`config.mk`:
```
export PLATFORM = asap7
export DESIGN_NAME = jk_cmd_sequencer
export DESIGN_NICKNAME = d
export VERILOG_FILES = /design/src/rtl/jk_cmd_sequencer.sv
export SDC_FILE = /design/constraint.sdc
export NUM_CORES = 1
export LEC_CHECK = 0
export ABC_AREA = 1
export BUFFER_PORTS_ARGS = -buffer_cell BUFx4_ASAP7_75t_R
export CORE_UTILIZATION = 52
export CORNER = WC
export DETAILED_ROUTE_END_ITERATION = 8
export GPL_TIMING_DRIVEN = 0
export HOLD_SLACK_MARGIN = 12.0
export MAX_ROUTING_LAYER = M5
export PLACE_DENSITY = 0.75
export SYNTH_ARGS = -nofsm -noshare
export SYNTH_HDL_FRONTEND = slang
export SYNTH_SLANG_ARGS = --single-unit
```
`constraint.sdc`:
```
# times in ps, capacitances in fF
create_clock -name clk -period 360 [get_ports clk]
set_input_delay 72 -clock clk [delete_from_list [all_inputs] [get_ports clk]]
set_output_delay 72 -clock clk [all_outputs]
set_load 0.5 [all_outputs]
```
`src/rtl/jk_cmd_sequencer.sv`:
```
// Command sequencer for a JK flip-flop stage: buffers set/clear/toggle/hold
// commands, issues each as a one-cycle {j,k} pulse and checks the fed-back Q.
module jk_cmd_sequencer #(
  parameter int DEPTH = 4,
  parameter int GAP   = 0
) (
  input  logic                       clk,
  input  logic                       reset,
  input  logic                       cmd_valid,
  output logic                       cmd_ready,
  input  logic [1:0]                 cmd_op,
  output logic                       j,
  output logic                       k,
  input  logic                       q_fb,
  output logic                       exp_q,
  output logic                       mismatch,
  input  logic                       clr_err,
  output logic [$clog2(DEPTH+1)-1:0] level
);

  localparam int LW = $clog2(DEPTH + 1);
  localparam int PW = $clog2(DEPTH);
  localparam logic [3:0] GAP_M1 = (GAP > 0) ? 4'(GAP - 1) : 4'd0;

  typedef enum logic [1:0] {IDLE, ISSUE, CHECK, WAIT} state_t;

  logic [1:0]    mem [DEPTH];
  logic [PW-1:0] wr_ptr;
  logic [PW-1:0] rd_ptr;
  logic [LW-1:0] level_reg;
  logic [3:0]    wait_cnt;
  state_t        state;
  logic          push;
  logic          pop;
  logic          pop_slot;

  assign level     = level_reg;
  assign cmd_ready = (level_reg < LW'(DEPTH));
  assign push      = cmd_valid && cmd_ready;

  // A pop is allowed in every state that may be followed directly by ISSUE.
  always_comb begin
    pop_slot = 1'b0;
    case (state)
      IDLE:    pop_slot = 1'b1;
      CHECK:   pop_slot = (GAP == 0);
      WAIT:    pop_slot = (wait_cnt == 4'd0);
      default: pop_slot = 1'b0;
    endcase
    pop = pop_slot && (level_reg != '0);
  end

  always_ff @(posedge clk) begin
    if (push) begin
      mem[wr_ptr] <= cmd_op;
    end
  end

  always_ff @(posedge clk or negedge reset) begin
    if (!reset) begin
      wr_ptr    <= '0;
      rd_ptr    <= '0;
      level_reg <= '0;
    end else begin
      if (push) wr_ptr <= wr_ptr + PW'(1);
      if (pop)  rd_ptr <= rd_ptr + PW'(1);
      case ({push, pop})
        2'b10:   level_reg <= level_reg + LW'(1);
        2'b01:   level_reg <= level_reg - LW'(1);
        default: level_reg <= level_reg;
      endcase
    end
  end

  always_ff @(posedge clk or negedge reset) begin
    if (!reset) begin
      state    <= IDLE;
      j        <= 1'b0;
      k        <= 1'b0;
      exp_q    <= 1'b0;
      mismatch <= 1'b0;
      wait_cnt <= 4'd0;
    end else begin
      j <= 1'b0;
      k <= 1'b0;

      // A fresh mismatch takes priority over a simultaneous clear.
      if (state == CHECK && q_fb != exp_q) begin
        mismatch <= 1'b1;
      end else if (clr_err) begin
        mismatch <= 1'b0;
      end

      case (state)
        ISSUE: begin
          case ({j, k})
            2'b01:   exp_q <= 1'b0;
            2'b10:   exp_q <= 1'b1;
            2'b11:   exp_q <= ~exp_q;
            default: exp_q <= exp_q;
          endcase
          state <= CHECK;
        end
        CHECK: begin
          if (GAP > 0) begin
            wait_cnt <= GAP_M1;
            state    <= WAIT;
          end else if (pop) begin
            {j, k} <= mem[rd_ptr];
            state  <= ISSUE;
          end else begin
            state <= IDLE;
          end
        end
        WAIT: begin
          if (wait_cnt != 4'd0) begin
            wait_cnt <= wait_cnt - 4'd1;
          end else if (pop) begin
            {j, k} <= mem[rd_ptr];
            state  <= ISSUE;
          end else begin
            state <= IDLE;
          end
        end
        default: begin
          if (pop) begin
            {j, k} <= mem[rd_ptr];
            state  <= ISSUE;
          end
        end
      endcase
    end
  end

endmodule

```
Yosys cells after proc, flatten, opt, wreduce, memory -nomap -nowiden. Memory sizes are Yosys's and may differ from the RTL's. Cells that the tools add are included.

Bits in registers: 17. Bits in writable memories: 8. Input port bits: 7. Output and inout port bits: 8. Memories: 1.

Memory list: mem (depth 4, width 2, rd ports 1, clocked after memory_dff 0, write ports 1, RTL line 27) `logic [1:0] mem [DEPTH];`.

Add/sub/neg operators: 5. $lt $le $gt $ge: 1. Equal/unequal tests: 10. Multiplexer cells: 17. Bitwise logic cells: 1. Reduce and logical (&&, ||, !) cells: 15.

Operators with widths (number): $eq 2x2->1 const B (5); $mux 1 (9); $reduce_bool 4->1 (2); $eq 2x1->1 const B (3); $pmux 1 s2 (3); $pmux 2 s3 (1); $pmux 3 s2 (1); $reduce_and 2->1 (3); $reduce_bool 3->1 (2); $add 2x1->2 const B (2); $logic_not 4->1 (1); $mux 2 (2); $reduce_bool 2->1 (2); $sub 4x1->4 const B (1); $add 3x1->3 const B (1); $logic_and 1x1->1 (3); $lt 3x3->1 const B (1); $pmux 1 s3 (1); $sub 3x1->3 const B (1); $logic_not 2->1 (1); $ne 2x2->1 const B (1); $reduce_or 2->1 (1); $ne 1x1->1 (1); $not 1->1 (1).

Logic depth before layout (Yosys ltp). Gate-level depths: netlist of the first run.

Depth in word-level cells: 7. Gate-level depth with buffers: 8.

Worst setup path after synthesis of the first run. Ideal clock, no wire load.

Path kind: register -> register. Start: register level_reg[0] (netlist: level[0]). End: register level_reg[0] (netlist: level[0]). Data arrival time: 330.8 ps. Required time: 321.2 ps. Path slack: -9.6 ps. Stages on the path, launching flop included: 6. Cells stage by stage: DFFASRHQNx1 > NAND2x2 > OAI21x1 > NOR2x2 > XOR2x1 > XOR2x1.

Cells in the longest elaborated chain, start to end: 4. Elaborated cells on any way between the ends: 10. Classes of those cells: add/sub: 2; order compare: 1; eq/ne: 2; mux: 1; reduce/logical: 4.

RTL lines: start: declaration (RTL line 30) `logic [LW-1:0] level_reg;`; start signal: assignment (RTL line 68) `2'b10: level_reg <= level_reg + LW'(1);`; start signal: assignment (RTL line 69) `2'b01: level_reg <= level_reg - LW'(1);`; start signal: assignment (RTL line 70) `default: level_reg <= level_reg;`; $lt 3x3->1 or $reduce_bool 3->1 (tied branches) (RTL line 38, 50); $logic_and 1x1->1 (on tied branches) (RTL line 39, 50); $eq 2x1->1 or $eq 2x2->1 (tied branches) (RTL line 67) `case ({push, pop})`; $pmux 3 s2 or $reduce_bool 2->1 (tied branches).

Several ways; a longest one is shown, not always the timed one. A chain may end at the register's enable or synchronous reset.

Worst setup path after layout of the first run.
Start: register state[0]. End: register level_reg[1] (netlist: level[1]).

Cells in the longest elaborated chain, start to end: 6. Elaborated cells on any way between the ends: 10. Classes of those cells: eq/ne: 4; mux: 2; reduce/logical: 4.

RTL lines: start: declaration (RTL line 32) `state_t state;`; start signal: assignment (RTL line 77) `state <= IDLE;`; start signal: assignment (RTL line 102) `state <= CHECK;`; start signal: assignment (RTL line 107) `state <= WAIT;`; $eq 2x2->1 or $logic_not 2->1 (tied branches) (RTL line 44) `case (state)`; $reduce_or 2->1 (no source line); $pmux 1 s2 * (RTL line 44); $logic_and 1x1->1 * (RTL line 50) `pop = pop_slot && (level_reg != '0);`; $eq 2x1->1 or $eq 2x2->1 (tied branches) (RTL line 67); $pmux 3 s2 or $reduce_bool 2->1 (tied branches).

Every way passes the cells marked *; elsewhere a longest branch is shown, timed or not.

==> results of run 1 <==
==> worst max path at each step <==
stage / to / slack [ps]
after floorplan: level[0] / -7
after CTS: level[1] / -0.6
after detailed placement: level[0] / -29
after global placement: level[0] / -27
after global routing: level[1] / -11
final: level[1] / 4
==> layout make-up <==
class	count	share of cell area
tap	42	0.0502
timing repair buffer	41	0.147
clock buffer	3	0.00897
sequential	25	0.360
buffer	1	0.00299
tie	17	0.0305
inverter	19	0.0389
clock inverter	1	0.00299
multi-input combinational	79	0.358
==> kinds of logic (layout without fill, tap and decap cells) <==
kind of cell           after synthesis  in the layout  synth area share
AO/OA/AOI/OAI                       33             33             0.184
other                                1             17           0.00238
buffers and inverters               20             65            0.0540
flip-flops                          25             25             0.478
AND/OR/NAND/NOR                     37             37             0.202
XOR/XNOR                             9              9            0.0802
==> cell usage after synthesis (2+ instances only) <==
cell          n  area, um^2
AND3x1        3       0.262
AO21x1       16        1.40
AOI21x1       7       0.816
DFFASRHQNx1  17        6.44
DFFHQNx1      8        2.33
INVx1        16       0.700
NAND2x1      11       0.962
NAND2x2       3       0.437
NAND3x1       2       0.321
NOR2x1       11       0.962
OA21x2        2       0.204
OAI21x1       6       0.700
OR3x1         3       0.262
XNOR2x2       3       0.481
XOR2x1        2       0.350
XOR2x2        4       0.642
==> timing repair <==
item	CTS	global route
pin swaps	5	10
hold buffers	1	1
gates resized for setup	4	5
hold endpoints to repair	17	13
endpoints found under the setup margin	7	9
setup buffers	17	8
==> metrics by stage <==
stage / total power, mW / hold slack, ps / cell area [um^2]
final: 0.353 / 34.5 / 24.4
after global routing: 0.367 / 30.1 / 24.4
after CTS: 0.341 / 12.7 / 23.6
after detailed placement: 0.292 / 87.0 / 21.7
after global placement: 0.289 / 86.4 / 21.7
after floorplan: 0.260 / 43.8 / 19.1
==> metal layers <==
metal / global-route usage / vias to the layer above / wire length [um]
M7: - / - / 0
M6: - / 0 / 0
M5: 0.0221 / 0 / 8
M4: 0.0145 / 9 / 16
M3: 0.130 / 47 / 151
M2: 0.142 / 676 / 110
M1: - / 501 / -
==> placed cells by master (no fill, tap or decap), types with 4 or more instances in the layout <==
master	instances
TIEHIx1	17
BUFx2	24
AOI21x1	7
AO21x1	16
NAND2x1	9
DFFHQNx1	8
XOR2x2	4
OAI21x1	6
INVx1	14
NOR2x1	10
BUFx4	12
NAND2x2	5
BUFx3	6
DFFASRHQNx1	17
==> report_power, final <==
group	internal (mW)	switching (mW)
Clock	0.00781	0.0197
Sequential	0.103	0.0221
Combinational	0.107	0.0928
Total	0.219	0.135
==> flow_summary.yaml, run 1 <==
critical_path:
  crit_family: "flip-flops"
  reg2reg_to: "level[1]"
  ff2ff_path_depth: 6
  max_stage_delay_ps: 129
  path_class: "flop to flop"
  worstSetupStartpoint: "state[0]"
  worstSetupStartpointType: "flop"
  r2r-start: "state[0]"
  required_ps: 413
  path_common_cell: "BUFx3"
  worst_setup_path_end_kind: "flop"
  rrSetupSlack_ps: 4
  cp_num_cells: 6
  slowest_stage: "DFFASRHQNx1"
  path_max_fanout: 5
  path_buf_inv: 2
  arrival_ps: 409
  path_cells: "BUFx3, AOI21x1, NOR2x2, BUFx3, AO21x1, AOI22x1"
pwr:
  power-per-cell-area_nw_per_um2: 14500
  p_leak_nw: 247
  ir_drop_mv: 10.3
synth:
  netlist_instances: 125
  synthArstFlopShare: 0.680
  ys_warn_count: 1
  synth-seq-cells: 25
  yosys_most_used_dff: "DFFASRHQNx1"
  synth.distinct_cells: 27
  avgSynthCellArea_um2: 0.147
  yosysSeqAreaShare: 0.478
  syn_area_um2: 18.4
final_layout:
  syn2layout_area_growth_pct: 32.7
  drive_gt1_frac: 0.371
  regArea_um2: 8.78
  largest_reg_flops: 8
  antennaDiodeCount: 0
  multiInputGateArea_um2: 8.73
  n_fill_cell: 172
  instances_no_fill: 228
  final_util: 0.730
  final_nets: 194
timing:
  fin_ws_ps: 4.08
  fmax_mhz: 2810
  min_period_over_period: 0.989
  fin_crit_ps: 356
  fin_skew_ps: 7.94
  grt_setup_unrepaired: "true"
  finalHoldViolations: 0
  fin_tns_setup_ps: 0
  setup_viol: 0
  worstMarginPinSlew_ps: 89.1
  relSlewSlack: 0.722
  drv_slew: 0
route:
  totalWireLength_um: 287
  drtAntennaViolNets: 0
  vias: 1233
  viasPerCell: 5.41
  drt_pass1_iterations: 2
  drc: 0
  drt_iter0_drc: 38
  wl_per_cell_um: 1.26
cts:
  worstSkewPairLatency_ps: 75
  clk_pin_slew_ps: 68
  cts_buffers: 3
  cts_tree: "done"
  cts_buffer_depth: 2
  cts_sinks: 25
  root_buffer: "BUFx2"
  htree_num_levels: 1
die:
  fp.dieW_um: 7.94
  core_um2: 33.4
  die_h_um: 7.94
  initial_core_util: 0.550
  io_pins: 15
  rows: 21
  dieArea_um2: 63.1
job:
  maxCapViolCount: 0
min_path:
  hold_start: "cmd_op[0]"
  min_path_cells: 2
  hold_class: "input pin to flop"
  min_to: "mem[3][0]"
place:
  post-place-ws_ps: -29.0
  dp_cells: 197
  dp_hpwl_um: 207
  finalWeightedCongestion: 0.508
  port_buffers: 14
global_route:
  grt_max_degree: 18
  grt_pass1_wl_um: 502
  grt_pass1_vias: 1182
  grt_use_total: 0.0826
  globalRoute.totalOverflow: 0
status:
  status: "complete, no violations"
Power figures use the tool's default switching activity.
==> run 2: changes to the inputs <==
- ABC_CLOCK_PERIOD_IN_PS: default -> 360
- CORE_MARGIN: default -> 0.5
- REMOVE_ABC_BUFFERS: default -> 1
==> run 2 against run 1 <==
Compared with the run above: the flow now finishes with violations (setup timing); clock skew hardly changed; critical path depth stayed put; wire length fell by 3.1%; first-iteration DRC count shrank 13%; clock power decreased by 1%; power shrank 2.6%; setup slack worse by 17 ps; non-clock buffer count shrank 6; final cell count down 2.6%; die area is 24% lower; utilization decreased by 1.5 points.
==> flow_summary.yaml, run 2 (synthesis gave the netlist of run 1 again) <==
pwr:
  power-per-cell-area_nw_per_um2: 14400
  p_seq_frac: 0.365
  power_uw: 344
  ir_drop_mv: 10.2
  pwr-share-clk: 0.079
  combPwrFrac: 0.556
  intPower_uw: 212
  p_switching_uw: 132
  p_leak_nw: 239
  sw_frac_of_total: 0.383
cts:
  worstSkewPairLatency_ps: 74
  clk_pin_slew_ps: 66
  cts_buffer_depth: 2
  root_buffer: "BUFx2"
  cts_tree: "done"
  cts_buffers: 3
  htree_num_levels: 1
  cts_sinks: 25
status:
  status: "finished with violations"
  violations: "setup timing"
timing:
  fin_crit_ps: 373
  fin_skew_ps: 7.97
  setup_viol: 3
  fin_ws_ps: -13.0
  fmax_mhz: 2680
  relSlewSlack: 0.709
  grt_setup_unrepaired: "true"
  finalHoldViolations: 0
  worstMarginPinSlew_ps: 93.2
  drv_slew: 0
  min_period_over_period: 1.04
place:
  dpl_cell_area_um2: 21.7
  port_buffers: 14
  dp_hpwl_um: 207
  finalWeightedCongestion: 0.502
critical_path:
  path_class: "flop to flop"
  path_buf_inv: 1
  slowest_stage: "DFFASRHQNx1"
  path_common_cell: "XOR2x1"
  path_cells: "INVx4, NAND2x2, OAI21x1, NOR2x2, XOR2x1, XOR2x1"
  required_ps: 413
  worstSetupStartpointType: "flop"
  max_stage_delay_ps: 132
  worst_setup_path_end_kind: "flop"
  path_max_fanout: 5
  arrival_ps: 426
  crit_family: "flip-flops"
  rrSetupSlack_ps: -13
final_layout:
  antennaDiodeCount: 0
  multiInputGateArea_um2: 8.68
  n_fill_cell: 182
  drive_gt1_frac: 0.350
  fin_area_um2: 23.9
  final_common_cell: "BUFx2"
  largest_reg_flops: 8
  syn2layout_area_growth_pct: 30.0
  regArea_um2: 8.78
  final_cell_mix: "BUFx2, DFFASRHQNx1, TIEHIx1"
  final_nets: 188
route:
  viasPerCell: 5.46
  drt_iter0_drc: 33
  dr_wl_m3_um: 144
  totalWireLength_um: 278
  drtAntennaViolNets: 0
  dr_wl_m4_um: 21
  vias: 1212
  drc: 0
  drt_pass1_iterations: 2
  m2_length_um: 106
  wl_per_cell_um: 1.25
  top_layer: "M5"
die:
  core_um2: 33.4
  initial_core_util: 0.550
  die_h_um: 6.94
  io_pins: 15
  dieArea_um2: 48.2
  fp.dieW_um: 6.94
  rows: 21
min_path:
  hold_class: "input pin to flop"
global_route:
  grt_pass1_vias: 1150
  globalRoute.totalOverflow: 0
  grt_max_degree: 18
  grt_pass1_wl_um: 482
  grt_use_total: 0.0991
job:
  maxCapViolCount: 0
-- run 2: cell count changes in the layout (fill, tap and decap cells not counted), sizes merged --
| cell | before | now |
|---|---|---|
| BUF | 45 | 39 |
-- run 2: what timing repair did --
action                     in CTS  in global routing
hold buffers                    1                  1
setup buffers                  10                 10
gates resized for setup         4                  3
setup endpoints to repair       7                 10
hold endpoints to repair       17                  9
pin swaps                       4                  9
-- run 2: cell type report --
cell class / instances / area share
Inverter: 19 / 0.0403
Clock buffer: 3 / 0.00916
Tie cell: 17 / 0.0311
Timing Repair Buffer: 36 / 0.134
Clock inverter: 1 / 0.00305
Multi-Input combinational cell: 79 / 0.363
Sequential cell: 25 / 0.368
Tap cell: 42 / 0.0513
-- run 2: metrics by stage --
step / setup WS (ps) / cells / setup TNS [ps] / utilization / hold WS (ps)
floorplan: -9.62 / 140 / -11.5 / - / 43.8
global placement: -28.8 / 196 / -65.4 / 0.649 / 86.4
detailed placement: -31.6 / 196 / -73.9 / 0.649 / 87.1
global route: -24.3 / 222 / -74.8 / 0.716 / 24.7
CTS: -12.2 / 211 / -32.5 / 0.689 / 13.3
finish: -13.0 / 222 / -25.8 / 0.716 / 27.2
-- run 2: path summary, 6_finish.rpt --
path                       startpoint        end  cells past startpoint
max                          state[0]   level[0]                      6
min                           clr_err   mismatch                      3
max reg2reg                  state[0]   level[0]                      6
min reg2reg                  mismatch   mismatch                      2
max in group asynchronous       reset          j                      3
min in group asynchronous       reset  wr_ptr[1]                      3
-- run 2: power by group through the flow --
stage	sequential, mW	combinational [mW]	clock (mW)
6_report	0.126	0.191	0.0271
5_1_grt	0.127	0.201	0.0291
4_1_cts	0.126	0.183	0.0277
3_5_place_dp	0.132	0.160	0
3_3_place_gp	0.131	0.157	0
2_1_floorplan	0.128	0.131	0
-- run 2: per-layer routing --
metal	up-vias	track usage
M1	489	-
M2	660	0.178
M3	54	0.156
M4	9	0.0198
M5	0	0.0171
M6	0	-
M7	-	-
-- run 2: worst register-to-register path, stage by stage (launching register included) --
cell and delay (ps):
DFFASRHQNx1 132, INVx4 27, NAND2x2 23, OAI21x1 27, NOR2x2 38, XOR2x1 62
XOR2x1 44
==> run 3: changes to the inputs <==
- SETUP_SLACK_MARGIN: default -> 5.0
==> run 3 against run 2 <==
Compared with the run above: the flow still finishes with violations (setup timing); largest cell class unchanged; count of clock-buffer cells in the layout is the same; setup slack better by 9.0 ps; utilization up 0.26 points; highest routed layer unchanged; sequential power barely moved; maximum frequency grew 2.5%; die area is the same; clock power about the same; clock skew decreased by 0.72 ps; register-to-register slack gained 9 ps; worst hold slack got worse by 0.78 ps; final area is 0.37% higher; global-route usage increased by 0.60 points; critical endpoint is now rd_ptr[1].
==> flow_summary.yaml, run 3 (synthesis gave the netlist of run 1 again) <==
status:
  status: "finished with violations"
  violations: "setup timing"
route:
  totalWireLength_um: 282
  wl_per_cell_um: 1.28
  drt_iter0_drc: 38
  viasPerCell: 5.50
  dr_wl_m4_um: 21
  drtAntennaViolNets: 0
  drt_pass1_iterations: 2
  drc: 0
  m2_length_um: 107
  vias: 1216
  dr_wl_m3_um: 148
timing:
  fin_crit_ps: 364
  min_period_over_period: 1.01
  fin_ws_ps: -3.93
  grt_setup_unrepaired: "true"
  finalHoldViolations: 0
  fin_skew_ps: 7.25
  setup_viol: 3
  drv_slew: 0
  worstMarginPinSlew_ps: 94.2
  holdWs_ps: 26.4
  fmax_mhz: 2750
  relSlewSlack: 0.706
die:
  fp.dieW_um: 6.94
  rows: 21
  initial_core_util: 0.550
  dieArea_um2: 48.2
  io_pins: 15
  core_um2: 33.4
  die_h_um: 6.94
global_route:
  grt_pass1_vias: 1196
  grt_max_degree: 18
  globalRoute.totalOverflow: 0
  grt_use_total: 0.105
  grt_pass1_wl_um: 507
final_layout:
  fin_area_um2: 24.0
  largest_reg_flops: 8
  syn2layout_area_growth_pct: 30.5
  n_fill_cell: 177
  drive_gt1_frac: 0.352
  final_cell_mix: "DFFASRHQNx1, TIEHIx1, AO21x1, BUFx2, INVx1"
  final_nets: 187
  antennaDiodeCount: 0
critical_path:
  max_stage_delay_ps: 133
  ff2ff_path_depth: 7
  arrival_ps: 414
  slowest_stage: "DFFASRHQNx1"
  path_max_fanout: 5
  path_class: "flop to flop"
  required_ps: 410
  path_common_cell: "NAND2x2"
  worstSetupStartpointType: "flop"
  worst_setup_path_end_kind: "flop"
  rrSetupSlack_ps: -4
  reg2reg_to: "rd_ptr[1]"
  r2r-start: "state[0]"
  path_cells: "INVx4, NAND2x2, OAI21x1, NOR2x2, BUFx6f, NAND2x2, XOR2x2"
cts:
  cts_buffers: 3
  cts_sinks: 25
  htree_num_levels: 1
  clk_pin_slew_ps: 67
  root_buffer: "BUFx2"
  cts_tree: "done"
  cts_buffer_depth: 2
  worstSkewPairLatency_ps: 74
job:
  maxCapViolCount: 0
min_path:
  hold_class: "input pin to flop"
  min_path_cells: 3
  hold_start: "clr_err"
  min_to: "mismatch"
place:
  port_buffers: 14
  finalWeightedCongestion: 0.502
  dp_hpwl_um: 207
  post-place-ws_ps: -31.6
  dpl_cell_area_um2: 21.7
pwr:
  p_leak_nw: 242
  power_uw: 348
  power-per-cell-area_nw_per_um2: 14500
  ir_drop_mv: 10.2
-- run 3: cell types whose count changed in the layout (fill, tap and decap cells not counted), sizes merged --
cell,before,now
BUF,39,38
-- run 3: worst max-delay path by stage --
stage,from,endpoint,slack (ps),cells after the start
2_1_floorplan,level[0],level[0],-10,5
3_3_place_gp,level[0],level[0],-29,5
3_5_place_dp,state[0],level[0],-32,6
4_1_cts,wait_cnt[3],level[1],-9,7
5_1_grt,wait_cnt[3],level[1],-18,7
6_report,state[0],rd_ptr[1],-4,7
-- run 3: per-stage QoR --
step           std cells  utilization  setup TNS [ps]
2_1_floorplan        140            -           -11.5
3_3_place_gp         196        0.649           -65.4
3_5_place_dp         196        0.649           -73.9
4_1_cts              217        0.706           -19.5
5_1_grt              221        0.718           -64.3
6_report             221        0.718           -9.18
-- run 3: repair_timing --
| item | 4_1_cts | 5_1_grt |
|---|---|---|
| endpoints found under the setup margin | 8 | 8 |
| setup buffers | 16 | 3 |
| pin swaps | 11 | 5 |
| gates resized for setup | 8 | 4 |
| endpoints found under the hold margin | 17 | 9 |
| hold buffers | 1 | 1 |
-- run 3: cell type report --
type                    instances  area (um^2)  area share
inverters                      19        0.962      0.0401
clock buffers                   3        0.219     0.00912
well taps                      42         1.22      0.0511
multi-input cells              79         8.73       0.364
repair buffers                 35         3.24       0.135
clock inverters                 1       0.0729     0.00304
tie cells                      17        0.744      0.0310
flip-flops and latches         25         8.78       0.366
-- run 3: where the power goes --
part | leakage, nW | total (mW) | switching (mW) | internal, mW
logic | 175 | 0.195 | 0.0908 | 0.104
clock network | 3.89 | 0.0274 | 0.0196 | 0.00780
registers | 62.6 | 0.126 | 0.0222 | 0.103
-- run 3: worst max-delay path: cells and delay by family (launching register included) --
| kind | cells | cell delay, ps |
|---|---|---|
| flip-flops | 1 | 133 |
| AO/OA/AOI/OAI | 1 | 26 |
| buffers and inverters | 2 | 60 |
| AND/OR/NAND/NOR | 3 | 70 |
| XOR/XNOR | 1 | 49 |
-- run 3: layer usage --
metal	GRT usage	part of all wire	vias to the layer above
M1	-	-	488
M2	0.184	0.38	669
M3	0.170	0.52	50
M4	0.0215	0.074	9
M5	0.0171	0.018	0
M6	-	0	0
M7	-	0	-
